**src/rtl/riscv_pkg.sv**
```systemverilog
// Shared RISC-V fetch definitions: data width, buffered fetch entry and the canonical NOP.
package riscv_pkg;

   localparam int XLEN = 32;

   localparam logic [XLEN-1:0] NOP = 32'h0000_0013;

   typedef struct packed {
      logic [XLEN-1:0] addr;
      logic [XLEN-1:0] data;
   } fetch_entry_t;

endpackage

```
**src/rtl/fetch_fifo.sv**
```systemverilog
// Small in-order FIFO of fetched {addr, data} entries with a single-cycle flush.
module fetch_fifo
   import riscv_pkg::*;
#(
   parameter int DEPTH = 2
) (
   input  logic                         clk,
   input  logic                         reset,
   input  logic                         push,
   input  fetch_entry_t                 push_entry,
   input  logic                         pop,
   input  logic                         flush,
   output logic                         full,
   output logic                         empty,
   output fetch_entry_t                 head,
   output logic [$clog2(DEPTH+1)-1:0]   count
);

   localparam int AW = $clog2(DEPTH);
   localparam int CW = $clog2(DEPTH + 1);

   fetch_entry_t   mem [DEPTH];
   logic [AW-1:0]  wptr;
   logic [AW-1:0]  rptr;

   // NOTE: storage is deliberately not reset; count/pointers alone decide which slots are live.
   always_ff @(posedge clk) begin
      if (push && !flush) begin
         mem[wptr] <= push_entry;
      end
   end

   // NOTE: sequential state uses non-blocking assignments so every register samples pre-edge values.
   always_ff @(posedge clk or negedge reset) begin
      if (!reset) begin
         wptr  <= '0;
         rptr  <= '0;
         count <= '0;
      end else if (flush) begin
         wptr  <= '0;
         rptr  <= '0;
         count <= '0;
      end else begin
         if (push) wptr <= wptr + 1'b1;
         if (pop)  rptr <= rptr + 1'b1;
         count <= count + CW'(push) - CW'(pop);
      end
   end

   assign head  = mem[rptr];
   assign empty = (count == '0);
   assign full  = (count == CW'(DEPTH));

endmodule

```
**src/rtl/ifetch_buffer.sv**
```systemverilog
// Instruction fetch buffer: prefetches sequential words ahead of pc and flushes on any pc mismatch.
module ifetch_buffer
   import riscv_pkg::*;
#(
   parameter logic [XLEN-1:0] RESET_PC = 32'h0000_0000,
   parameter int              DEPTH    = 2
) (
   input  logic            clk,
   input  logic            reset,
   input  logic [XLEN-1:0] pc,
   output logic [XLEN-1:0] instr,
   output logic            instr_valid,
   output logic            fetch_misaligned,
   output logic            mem_req,
   output logic [XLEN-1:0] mem_addr,
   input  logic            mem_gnt,
   input  logic            mem_rvalid,
   input  logic [XLEN-1:0] mem_rdata
);

   localparam int          CW      = $clog2(DEPTH + 1);
   localparam logic [CW:0] DEPTH_W = (CW+1)'(DEPTH);

   logic [XLEN-1:0] nf;
   logic [CW-1:0]   outstanding;
   logic [CW-1:0]   drop;

   fetch_entry_t    head;
   fetch_entry_t    push_entry;
   logic [CW-1:0]   fifo_count;
   logic            fifo_empty;
   logic            fifo_full;

   logic            aligned;
   logic            redirect;
   logic            pop;
   logic            push;
   logic            req_fire;
   logic            resp_accept;
   logic [CW-1:0]   live;
   logic [CW:0]     in_use;
   logic [XLEN-1:0] resp_addr;

   assign aligned          = (pc[1:0] == 2'b00);
   assign fetch_misaligned = reset && !aligned;
   assign instr_valid      = reset && aligned && !fifo_empty && (head.addr == pc);
   assign instr            = instr_valid ? head.data : '0;
   assign pop              = instr_valid;

   // A misaligned pc freezes the buffer rather than treating it as a jump target.
   assign redirect = reset && aligned &&
                     (( !fifo_empty && (head.addr != pc)) ||
                      (  fifo_empty && (outstanding == '0) && (nf != pc)));

   // The slot freed by this cycle's pop is credited so a full stream sustains one word per cycle.
   assign in_use   = {1'b0, fifo_count} + {1'b0, outstanding} - {{CW{1'b0}}, pop};
   assign mem_req  = reset && aligned && !redirect && (in_use < DEPTH_W);
   assign mem_addr = nf;
   assign req_fire = mem_req && mem_gnt;

   // Responses with nothing outstanding belong to requests abandoned by reset.
   assign resp_accept = mem_rvalid && (outstanding != '0);

   // Live requests were issued contiguously and end just below nf, so the oldest one's address is implied.
   assign live       = outstanding - drop;
   assign resp_addr  = nf - {{(XLEN-CW-2){1'b0}}, live, 2'b00};
   assign push       = resp_accept && (drop == '0) && !redirect && !fifo_full;
   assign push_entry = '{addr: resp_addr, data: mem_rdata};

   always_ff @(posedge clk or negedge reset) begin
      if (!reset) begin
         nf          <= RESET_PC;
         outstanding <= '0;
         drop        <= '0;
      end else if (redirect) begin
         nf          <= pc;
         outstanding <= outstanding - CW'(resp_accept);
         drop        <= outstanding - CW'(resp_accept);
      end else begin
         if (req_fire) nf <= nf + 32'd4;
         outstanding <= outstanding + CW'(req_fire) - CW'(resp_accept);
         if (resp_accept && (drop != '0)) drop <= drop - 1'b1;
      end
   end

   fetch_fifo #(
      .DEPTH (DEPTH)
   ) u_fifo (
      .clk        (clk),
      .reset      (reset),
      .push       (push),
      .push_entry (push_entry),
      .pop        (pop),
      .flush      (redirect),
      .full       (fifo_full),
      .empty      (fifo_empty),
      .head       (head),
      .count      (fifo_count)
   );

endmodule

```
**config.mk**
```make
export PLATFORM = ihp-sg13g2
export DESIGN_NAME = ifetch_buffer
export DESIGN_NICKNAME = d
export VERILOG_FILES = /design/src/rtl/riscv_pkg.sv /design/src/rtl/fetch_fifo.sv /design/src/rtl/ifetch_buffer.sv
export SDC_FILE = /design/constraint.sdc
export NUM_CORES = 1
export LEC_CHECK = 0
export BUFFER_PORTS_ARGS = -buffer_cell sg13g2_buf_4
export CAP_MARGIN = 20
export CORE_MARGIN = 22
export CORE_UTILIZATION = 40
export CTS_BUF_LIST = sg13g2_buf_16
export DETAILED_ROUTE_END_ITERATION = 10
export PLACE_DENSITY_LB_ADDON = 0.05
export SYNTH_ARGS = -nofsm -noshare
export SYNTH_HDL_FRONTEND = slang
export SYNTH_HIERARCHICAL = 1
export SYNTH_SLANG_ARGS = --single-unit
```
**constraint.sdc**
```tcl
create_clock -name clk -period 3.26 [get_ports clk]
set_clock_uncertainty 0.05 [all_clocks]
set_input_delay 0.163 -clock clk [delete_from_list [all_inputs] [get_ports clk]]
set_output_delay 0.163 -clock clk [all_outputs]
set_load 0.05 [all_outputs]
```
**ihp-sg13g2_excerpts/config.mk**
```make
# Some lines of ihp-sg13g2/config.mk
# The design's config.mk overrides what is set with ?=.
export DONT_USE_CELLS += \
sg13g2_lgcp_1 \
sg13g2_sighold \
sg13g2_slgcp_1 \
sg13g2_dfrbp_2
export CORE_MARGIN ?= 17.5
export PLACE_DENSITY ?= 0.65
export MIN_ROUTING_LAYER    ?= Metal2
export MAX_ROUTING_LAYER    ?= Metal5
```
**ihp-sg13g2_excerpts/tech.lef**
```lef
# Some lines of ihp-sg13g2/lef/sg13g2_tech.lef
LAYER Metal2
  TYPE ROUTING ;
  DIRECTION VERTICAL ;
  PITCH 0.48 ;
  WIDTH 0.20 ;
END Metal2
LAYER Metal3
  TYPE ROUTING ;
  DIRECTION HORIZONTAL ;
  PITCH 0.42 ;
  WIDTH 0.20 ;
END Metal3
LAYER Metal4
  TYPE ROUTING ;
  DIRECTION VERTICAL ;
  PITCH 0.48 ;
  WIDTH 0.20 ;
END Metal4
LAYER Metal5
  TYPE ROUTING ;
  DIRECTION HORIZONTAL ;
  PITCH 0.42 ;
  WIDTH 0.20 ;
END Metal5
# Some lines of ihp-sg13g2/lef/sg13g2_stdcell.lef
SITE CoreSite
  CLASS CORE ;
  SIZE 0.48 BY 3.78 ;
END CoreSite
```
**ihp-sg13g2_excerpts/setRC.tcl**
```tcl
# Some lines of ihp-sg13g2/setRC.tcl
# Resistance in kohm and capacitance in pF, per um of wire. Final timing uses extracted values instead.
set_layer_rc -layer Metal2 -resistance 2.53519E-03 -capacitance 1.69121E-04
set_layer_rc -layer Metal3 -resistance 1.54329E-03 -capacitance 1.82832E-04
set_layer_rc -layer Metal4 -resistance 6.31424E-04 -capacitance 1.66454E-04
set_layer_rc -layer Metal5 -resistance 6.84051E-04 -capacitance 8.57431E-05
set_wire_rc -signal -resistance 2.07259E-03 -capacitance 1.73072E-04
set_wire_rc -clock -resistance 2.48603E-03 -capacitance 1.44812E-04
```
**ihp-sg13g2_excerpts/cells.lib**
```liberty
/* Excerpt of the cell library that the flow read, with its values unchanged. It holds, for a
   selection of cell families, the type with the most total area after synthesis. Some cells of the
   worst setup path after layout are included. Delay tables are given for some arcs of that path,
   cut to the rows and columns near its slews and loads. Where several tables fit an arc's edges,
   the slowest sets its delay; tables that set no delay on this path are left out. The other tables
   are samples, cut to their first index points. Everything else is left out. */
/* ihp-sg13g2/lib/sg13g2_stdcell_typ_1p20V_25C.lib */
library (sg13g2_stdcell_typ_1p20V_25C) {
  delay_model : table_lookup;
  capacitive_load_unit (1,pf);
  leakage_power_unit : "1pW";
  time_unit : "1ns";
  voltage_unit : "1V";
  nom_temperature : 25;
  nom_voltage : 1.2;
  operating_conditions (sg13g2_stdcell_typ_1p20V_25C) {
    process : 1;
    temperature : 25;
    voltage : 1.2;
  }
  power_lut_template (POWER_7x7ds1) {
    variable_1 : input_transition_time;
    variable_2 : total_output_net_capacitance;
  }
  lu_table_template (TIMING_DELAY_7x7ds1) {
    variable_1 : input_net_transition;
    variable_2 : total_output_net_capacitance;
  }
  power_lut_template (passive_POWER_7x1ds1) {
    variable_1 : input_transition_time;
  }
  cell (sg13g2_a221oi_1) {
    area : 14.5152;
    pin (Y) {
      direction : "output";
      function : "!((A1*A2)+(B1*B2)+C1)";
      timing () {
        related_pin : "A2";
        timing_sense : negative_unate;
        timing_type : combinational;
        when : "(A1 * !B1 * !B2 * !C1)";
        cell_fall (TIMING_DELAY_7x7ds1) {
          index_1 ("0.0966, 0.174, 0.3294");
          index_2 ("0.001, 0.0234");
          values ( \
            "0.0883934, 0.192661", \
            "0.112074, 0.226075", \
            "0.147756, 0.282244" \
          );
        }
      }
    }
    pin (A1) {
      direction : "input";
      capacitance : 0.00296655;
    }
    pin (A2) {
      direction : "input";
      capacitance : 0.00300247;
    }
    pin (B1) {
      direction : "input";
      capacitance : 0.00292453;
    }
    pin (B2) {
      direction : "input";
      capacitance : 0.00302059;
    }
    pin (C1) {
      direction : "input";
      capacitance : 0.0028559;
    }
  }
  cell (sg13g2_buf_1) {
    area : 7.2576;
    pin (X) {
      direction : "output";
      function : "A";
      timing () {
        related_pin : "A";
        timing_sense : positive_unate;
        timing_type : combinational;
        cell_fall (TIMING_DELAY_7x7ds1) {
          index_1 ("0.0186, 0.0966, 0.174");
          index_2 ("0.039, 0.0648, 0.108");
          values ( \
            "0.142774, 0.200168, 0.296146", \
            "0.177085, 0.234525, 0.330515", \
            "0.198522, 0.256115, 0.352066" \
          );
        }
      }
    }
    pin (A) {
      direction : "input";
      capacitance : 0.00226339;
    }
  }
  cell (sg13g2_dfrbpq_1) {
    area : 48.9888;
    cell_leakage_power : 510.516;
    pin (Q) {
      direction : "output";
      function : "IQ";
      timing () {
        related_pin : "CLK";
        timing_sense : non_unate;
        timing_type : rising_edge;
        cell_rise (TIMING_DELAY_7x7ds1) {
          index_1 ("0.0186, 0.0966");
          index_2 ("0.039, 0.0648");
          values ( \
            "0.264872, 0.336742", \
            "0.303134, 0.374646" \
          );
        }
      }
    }
    pin (CLK) {
      direction : "input";
      capacitance : 0.00276968;
      internal_power () {
        rise_power (passive_POWER_7x1ds1) {
          index_1 ("0.0186, 0.0966");
          values ( \
            "0.0110468, 0.0106605" \
          );
        }
      }
    }
    pin (D) {
      direction : "input";
      capacitance : 0.00141962;
    }
    pin (RESET_B) {
      direction : "input";
      capacitance : 0.00508666;
    }
    ff (IQ,IQN) {
      clear : "RESET_B'";
      clocked_on : "CLK";
      next_state : "D";
    }
  }
  cell (sg13g2_mux2_1) {
    area : 18.144;
    cell_leakage_power : 246.339;
    pin (X) {
      direction : "output";
      function : "(!S*A0)+(S*A1)";
      timing () {
        related_pin : "S";
        timing_sense : negative_unate;
        timing_type : combinational;
        when : "(A0 * !A1)";
        cell_rise (TIMING_DELAY_7x7ds1) {
          index_1 ("0.174, 0.3294, 0.6408");
          index_2 ("0.001, 0.0234, 0.039");
          values ( \
            "0.169573, 0.238893, 0.282511", \
            "0.198968, 0.268352, 0.312032", \
            "0.239616, 0.309238, 0.352924" \
          );
        }
      }
      internal_power () {
        related_pin : "S";
        rise_power (POWER_7x7ds1) {
          index_1 ("0.0186, 0.0966, 0.174");
          index_2 ("0.001, 0.0234");
          values ( \
            "0.00907677, 0.00945737", \
            "0.00898543, 0.00934673", \
            "0.00895423, 0.00924473" \
          );
        }
      }
    }
    pin (A0) {
      direction : "input";
      capacitance : 0.00278055;
    }
    pin (A1) {
      direction : "input";
      capacitance : 0.00288461;
    }
    pin (S) {
      direction : "input";
      capacitance : 0.00505031;
    }
  }
  cell (sg13g2_nand4_1) {
    area : 10.8864;
    pin (Y) {
      direction : "output";
      function : "!(A*B*C*D)";
      timing () {
        related_pin : "A";
        timing_sense : negative_unate;
        timing_type : combinational;
        cell_fall (TIMING_DELAY_7x7ds1) {
          index_1 ("0.0966, 0.174");
          index_2 ("0.001, 0.0234, 0.039");
          values ( \
            "0.0832838, 0.269501, 0.392465", \
            "0.101703, 0.302745, 0.426483" \
          );
        }
      }
    }
    pin (A) {
      direction : "input";
      capacitance : 0.00287103;
    }
    pin (B) {
      direction : "input";
      capacitance : 0.00301034;
    }
    pin (C) {
      direction : "input";
      capacitance : 0.00302907;
    }
    pin (D) {
      direction : "input";
      capacitance : 0.00299934;
    }
  }
  cell (sg13g2_nor4_1) {
    area : 10.8864;
    pin (Y) {
      direction : "output";
      function : "!(A+B+C+D)";
      timing () {
        related_pin : "C";
        timing_sense : negative_unate;
        timing_type : combinational;
        cell_rise (TIMING_DELAY_7x7ds1) {
          index_1 ("0.0966, 0.174");
          index_2 ("0.001, 0.0234, 0.039");
          values ( \
            "0.121566, 0.390387, 0.574334", \
            "0.138547, 0.414868, 0.598958" \
          );
        }
      }
    }
    pin (A) {
      direction : "input";
      capacitance : 0.00298675;
    }
    pin (B) {
      direction : "input";
      capacitance : 0.003003;
    }
    pin (C) {
      direction : "input";
      capacitance : 0.00297233;
    }
    pin (D) {
      direction : "input";
      capacitance : 0.00283259;
    }
  }
  cell (sg13g2_xnor2_1) {
    area : 14.5152;
    cell_leakage_power : 194.767;
    pin (Y) {
      direction : "output";
      function : "!(A^B)";
    }
    pin (A) {
      direction : "input";
      capacitance : 0.00562179;
    }
    pin (B) {
      direction : "input";
      capacitance : 0.00508831;
    }
  }
}
```
Yosys cells after proc, flatten, opt, wreduce, memory -nomap -nowiden. Memory sizes are Yosys's and may differ from the RTL's. Index checks and enable logic that the tools add are counted.

Eq/ne operators: 4. Reduce and logical (&&, ||, !) cells: 32. $lt $le $gt $ge: 1. Mux-type cells: 13. Add/sub/neg operators: 13.

Operator list (count): 32-bit two-way mux (3); 32-bit inequality test (2); 32-bit by 3-bit adder with 32-bit output, second input constant (1); 32-bit == test (1); 32-bit by 4-bit subtractor with 32-bit output (1); 1-bit logical AND (17); 2-bit nonzero test (6); 2-bit zero test (4); 2-bit two-way mux (4); 1-bit two-way mux (6); 2-bit by 1-bit subtractor with 2-bit output (3); 2-bit by 1-bit adder with 2-bit output (2); 1-bit zero test (4); 2-bit by 2-bit adder with 3-bit output (1); 3-bit by 2-bit < comparator with 1-bit output, second input constant (1); 3-bit by 1-bit subtractor with 3-bit output (1); 1-bit adder, second input constant (2); 2-bit == test, second input constant (1); 2-bit by 1-bit subtractor with 2-bit output, second input constant (1); 2-bit subtractor (1); 1-bit logical OR (1).

Flip-flop bits (word level): 40. Memory bits (writable): 128. Memories kept: 1.

Memory list: u_fifo.mem (words 2, bits a word 64, rd ports 1, clocked after Yosys merged registers in 0, write ports 1, line fetch_fifo.sv:22) `fetch_entry_t mem [DEPTH];`.

Logic depth before layout (Yosys ltp).
Depth after elaboration: 12. Mapped depth: 17. Mapped depth without buffers: 10.

By module. The synthesis kept the hierarchy.

Modules (own cells, without submodules): fetch_fifo (cells an instance 366, area an instance 10880.9 µm², instances 1); ifetch_buffer (cells an instance 503, area an instance 6760.4 µm², instances 1).

Worst setup path before layout. OpenSTA, ideal clock, no wires.

Path kind: register to register. Start point: register u_fifo.rptr. End point: memory u_fifo/mem[0][63] (netlist bit). Data required time: 3088 ps. Data arrival time: 2270 ps. Path slack: 818 ps. Stages on the path, launching flop included: 18. Buffers on the path: 7. Cells stage by stage: dfrbpq_1 -> buf_2 -> buf_2 -> mux2_1 -> xnor2_1 -> nand4_1 -> nor3_1 -> and2_1 -> a221oi_1 -> buf_2 -> buf_1 -> nor4_1 -> buf_8 -> inv_2 -> nor3_2 -> buf_8 -> buf_16 -> mux2_1.

RTL lines: start, declared (line fetch_fifo.sv:24) `logic [AW-1:0] rptr;`; start signal, assigned (line fetch_fifo.sv:45) `if (pop) rptr <= rptr + 1'b1;`; end, declared (line fetch_fifo.sv:22).

Use of the excerpt's cells after synthesis.
Cells by type: dfrbpq_1 (count 166, area 8132.1 µm²); mux2_1 (count 200, area 3628.8 µm²); xnor2_1 (count 77, area 1117.7 µm²); nor4_1 (count 22, area 239.5 µm²); buf_1 (count 28, area 203.2 µm²); nand4_1 (count 17, area 185.1 µm²); a221oi_1 (count 2, area 29.0 µm²); other types (30) (count 357, area 4105.9 µm²); total (count 869, area 17641.3 µm²).

Cell delays on the worst setup path of the routed design. Extracted parasitics: loads include the wires, and delays are computed at the effective capacitance, not at the whole load.

Path kind: register to register. Launch clock arrival: 0.2834 ns.

Arcs: dfrbpq_1 (pins CLK -> Q, transitions rise -> rise, input wire delay 0.0000 ns, input transition 0.0195 ns, load capacitance 0.0461 pF, arc delay 0.2848 ns, arrival at the output 0.5682 ns); buf_2 (pins A -> X, transitions rise -> rise, input wire delay 0.0004 ns, input transition 0.1914 ns, load capacitance 0.0452 pF, arc delay 0.1919 ns, arrival at the output 0.7605 ns); buf_2 (pins A -> X, transitions rise -> rise, input wire delay 0.0006 ns, input transition 0.1028 ns, load capacitance 0.0564 pF, arc delay 0.1796 ns, arrival at the output 0.9407 ns); mux2_1 (pins S -> X, transitions rise -> fall, input wire delay 0.0004 ns, input transition 0.1217 ns, load capacitance 0.0080 pF, arc delay 0.1994 ns, arrival at the output 1.1406 ns); xnor2_1 (pins B -> Y, transitions fall -> rise, input wire delay 0.0001 ns, input transition 0.0479 ns, load capacitance 0.0152 pF, arc delay 0.1439 ns, arrival at the output 1.2846 ns); nand4_1 (pins A -> Y, transitions rise -> fall, input wire delay 0.0003 ns, input transition 0.1516 ns, load capacitance 0.0071 pF, arc delay 0.1496 ns, arrival at the output 1.4344 ns); nor4_2 (pins C -> Y, transitions fall -> rise, input wire delay 0.0001 ns, input transition 0.1267 ns, load capacitance 0.0211 pF, arc delay 0.2442 ns, arrival at the output 1.6787 ns); a221oi_1 (pins A2 -> Y, transitions rise -> fall, input wire delay 0.0003 ns, input transition 0.2335 ns, load capacitance 0.0069 pF, arc delay 0.1579 ns, arrival at the output 1.8369 ns); nor4_1 (pins C -> Y, transitions fall -> rise, input wire delay 0.0001 ns, input transition 0.1101 ns, load capacitance 0.0176 pF, arc delay 0.3243 ns, arrival at the output 2.1612 ns); buf_1 (pins A -> X, transitions rise -> rise, input wire delay 0.0004 ns, input transition 0.3416 ns, load capacitance 0.0238 pF, arc delay 0.2057 ns, arrival at the output 2.3673 ns); nand3b_1 (pins C -> Y, transitions rise -> fall, input wire delay 0.0001 ns, input transition 0.1054 ns, load capacitance 0.0080 pF, arc delay 0.1318 ns, arrival at the output 2.4991 ns); buf_1 (pins A -> X, transitions fall -> fall, input wire delay 0.0000 ns, input transition 0.0937 ns, load capacitance 0.0541 pF, arc delay 0.2088 ns, arrival at the output 2.7079 ns); buf_1 (pins A -> X, transitions fall -> fall, input wire delay 0.0013 ns, input transition 0.1717 ns, load capacitance 0.0668 pF, arc delay 0.2589 ns, arrival at the output 2.9681 ns); mux2_1 (pins S -> X, transitions fall -> rise, input wire delay 0.0014 ns, input transition 0.2105 ns, load capacitance 0.0055 pF, arc delay 0.1905 ns, arrival at the output 3.1600 ns).

Data arrival time: 3.1600 ns. Data required time: 3.3778 ns. Path slack: 0.2177 ns.

==> metrics.txt <==
reg2reg setup slack=220 ps; Max Slew Vio Count=0; Pwr Density=381 nW/um^2; Hold Path End=mem_addr[22]; Setup Fix Bufs, Post-CTS=0; CTS Hold Bufs=50; synthesized area per cell=20.3 um^2; Worst EP required=3380 ps; CTS Sinks=166; post-route cell area=22900 um^2; H-tree levels=5; Reg clk slew, reported paths=20 ps; Fillers=2424; max-fanout violation count=1; I/O pin count=135; sum of negative setup slack=0 ps; worst hold slack=35.0 ps; fin crit share=93.3%; register area=8130 um^2; drt drc=0; CP Capture Type=register; hpwl dp=29500 um; layout cell share with drive strength beyond 1=15.8%; Leak=1470 nW; worst hold start=pc[22]; Total GRT Usage=7.92%; Max Root-Sink Buffers=3; Worst Max-Slew Pin Slew=396 ps; I/O Buffers=132; Synth Warn #=4; Syn Inst Count=869; Synth area leaders=dfrbpq_1, mux2_1, xnor2_1, xor2_1, buf_16; Area Overhead vs Synth=30.0%; max incr delay on CP=320 ps; root buffer cell=buf_16; placed inst area=19800 um^2; CP Max Fanout=8; CP most frequent cell=buf_1; Metal3 wire len=18000 um; Multi-input gate area=8120 um^2; top-area cell type share of the netlist area=46.1%; DIE HEIGHT=254 um; Final #Nets=1301; grt ovf=0; final antenna diode count=0; final std cells w/o fill=1237; HP Class=input port to register; core area=43600 um^2; reg2reg end=u_fifo/mem[1][56]; clock tree from TritonCTS=built; area leader, netlist=dfrbpq_1; vias in the first global route=7680; Top FF cell, synth=dfrbpq_1; first-pass GRT wire length=57200 um; Synth cell types=37; final hold violation count=0; status=finished, violations left; Startpoint Class=register; Initial Utilization=40.5%; cts repair resizes=0; largest net degree at the start of global routing=17; min Tclk post-route=3040 ps; Arrival @ worst endpoint=3160 ps; hold path depth=2; RSZ-0062 raised after global routing=false; width of the die=254 um; Metal2 WL=19700 um; worst vdd ir=5220 uV; number of CTS-inserted buffers=49; Post-DRT Antenna Nets=0; initial antenna violation count=0; placed insts=1129; Tapcells=0; worst skew pair latency=290 ps; FF-to-FF path depth=13; Slowest-stage cell, CP=nor4_1; vias post-DR=6884; relative slew slack=84.2%; crit-path cells=buf_2 > buf_2 > mux2_1 > xnor2_1 > nand4_1 > nor4_2 > a221oi_1 > nor4_1 > buf_1 > nand3b_1 > buf_1 > buf_1 > mux2_1; Tot Pwr=8.74 mW; worst r2r src=u_fifo/rptr; maxcap violations=0; post-synthesis sequential area ratio=46.1%; die area=64500 um^2; most frequent cells in the layout=mux2_1, dfrbpq_1, buf_4; final WL=37800 um; commonest non-fill, non-tap cell in the layout=mux2_1; critical path class=register to register; FF+latch count, synth=166; via/cell ratio=5.57; Metal4 wire length=168 um; Setup-failing EPs final=0; iteration-0 DRC count of the detailed router=241; failing checks=max-fanout violations; area of the mapped netlist=17600 um^2; Peak Freq=329 MHz; gpl congestion=0.536; drt wl/cell=30.6 um; drt pass-1 iters=4; cell row count=55
## worst max path at each step
stage / to / cells after the start / from
after global placement: u_fifo/mem[1][2] / 14 / u_fifo/rptr
final: u_fifo/mem[1][56] / 13 / u_fifo/rptr
after global routing: u_fifo/mem[1][56] / 13 / u_fifo/rptr
after floorplan: u_fifo/mem[0][63] / 17 / u_fifo/rptr
after CTS: u_fifo/mem[1][56] / 13 / u_fifo/rptr
after detailed placement: u_fifo/mem[1][42] / 12 / u_fifo/rptr
## power by group
part	total [mW]	switching, mW	internal [mW]
Clock	2.99	0.809	2.18
Combinational	1.57	0.687	0.884
Sequential	4.18	0.364	3.82
## through the flow
step | utilization (%) | setup slack (ps)
2_1_floorplan | - | 818
3_3_place_gp | 45.4 | 327
3_5_place_dp | 45.4 | 283
4_1_cts | 52.5 | 249
5_1_grt | 52.6 | 73.2
6_report | 52.6 | 218
## cell type report
class | instances | area share (%)
clock buffers | 49 | 9.69
multi-input cells | 602 | 35.4
tie cells | 134 | 4.24
repair buffers | 263 | 14.6
inverters | 17 | 0.412
clock inverters | 6 | 0.142
flip-flops and latches | 166 | 35.5
## sequential cells by signal, summed over array words and instances (netlist names)
signal and count:
u_fifo/mem 128, mem_addr 30, drop 2, outstanding 2
u_fifo/count 2, u_fifo/rptr 1, u_fifo/wptr 1
## Yosys cell counts (4+ instances only)
master,count
inv_1,16
mux2_1,200
mux2_2,4
xor2_1,52
and2_1,40
buf_1,28
nand2_1,38
o21ai_1,28
or4_1,4
buf_4,11
a21oi_1,5
buf_8,4
nand4_1,17
nor2b_1,5
dfrbpq_1,166
or2_1,5
nand2b_1,6
nor4_1,22
nor2_1,26
and4_1,4
nor3_1,34
buf_16,13
xnor2_1,77
nand3_1,15
buf_2,26
## worst max-delay path, delay by kind of cell, from the launching register on
kind | cells | cell delay (ps)
xor+xnor | 1 | 140
simple gates | 4 | 840
mux | 2 | 390
buf+inv | 5 | 1050
compound gates | 1 | 160
flops | 1 | 280
## metal layers
layer | part of all wire, % | vias to the layer above | GRT usage, %
Metal4 | 0.44 | 0 | 0
Metal3 | 47 | 56 | 13.4
Metal5 | 0 | - | 0
Metal1 | - | 3717 | -
Metal2 | 52 | 3111 | 18.9
## cell families (layout without fill, tap and decap cells)
group,after synthesis,in the layout,share of synthesized area [%]
xor gates and xnor gates,129,129,10.6
buffers and inverters,99,335,7.81
muxes,204,204,21.0
and+or+nand+nor,230,230,12.3
AOI/OAI and AO/OA,39,39,2.12
DFF,166,166,46.1
other,2,134,0.0823
No activity file was read; power rests on OpenSTA's default activity.
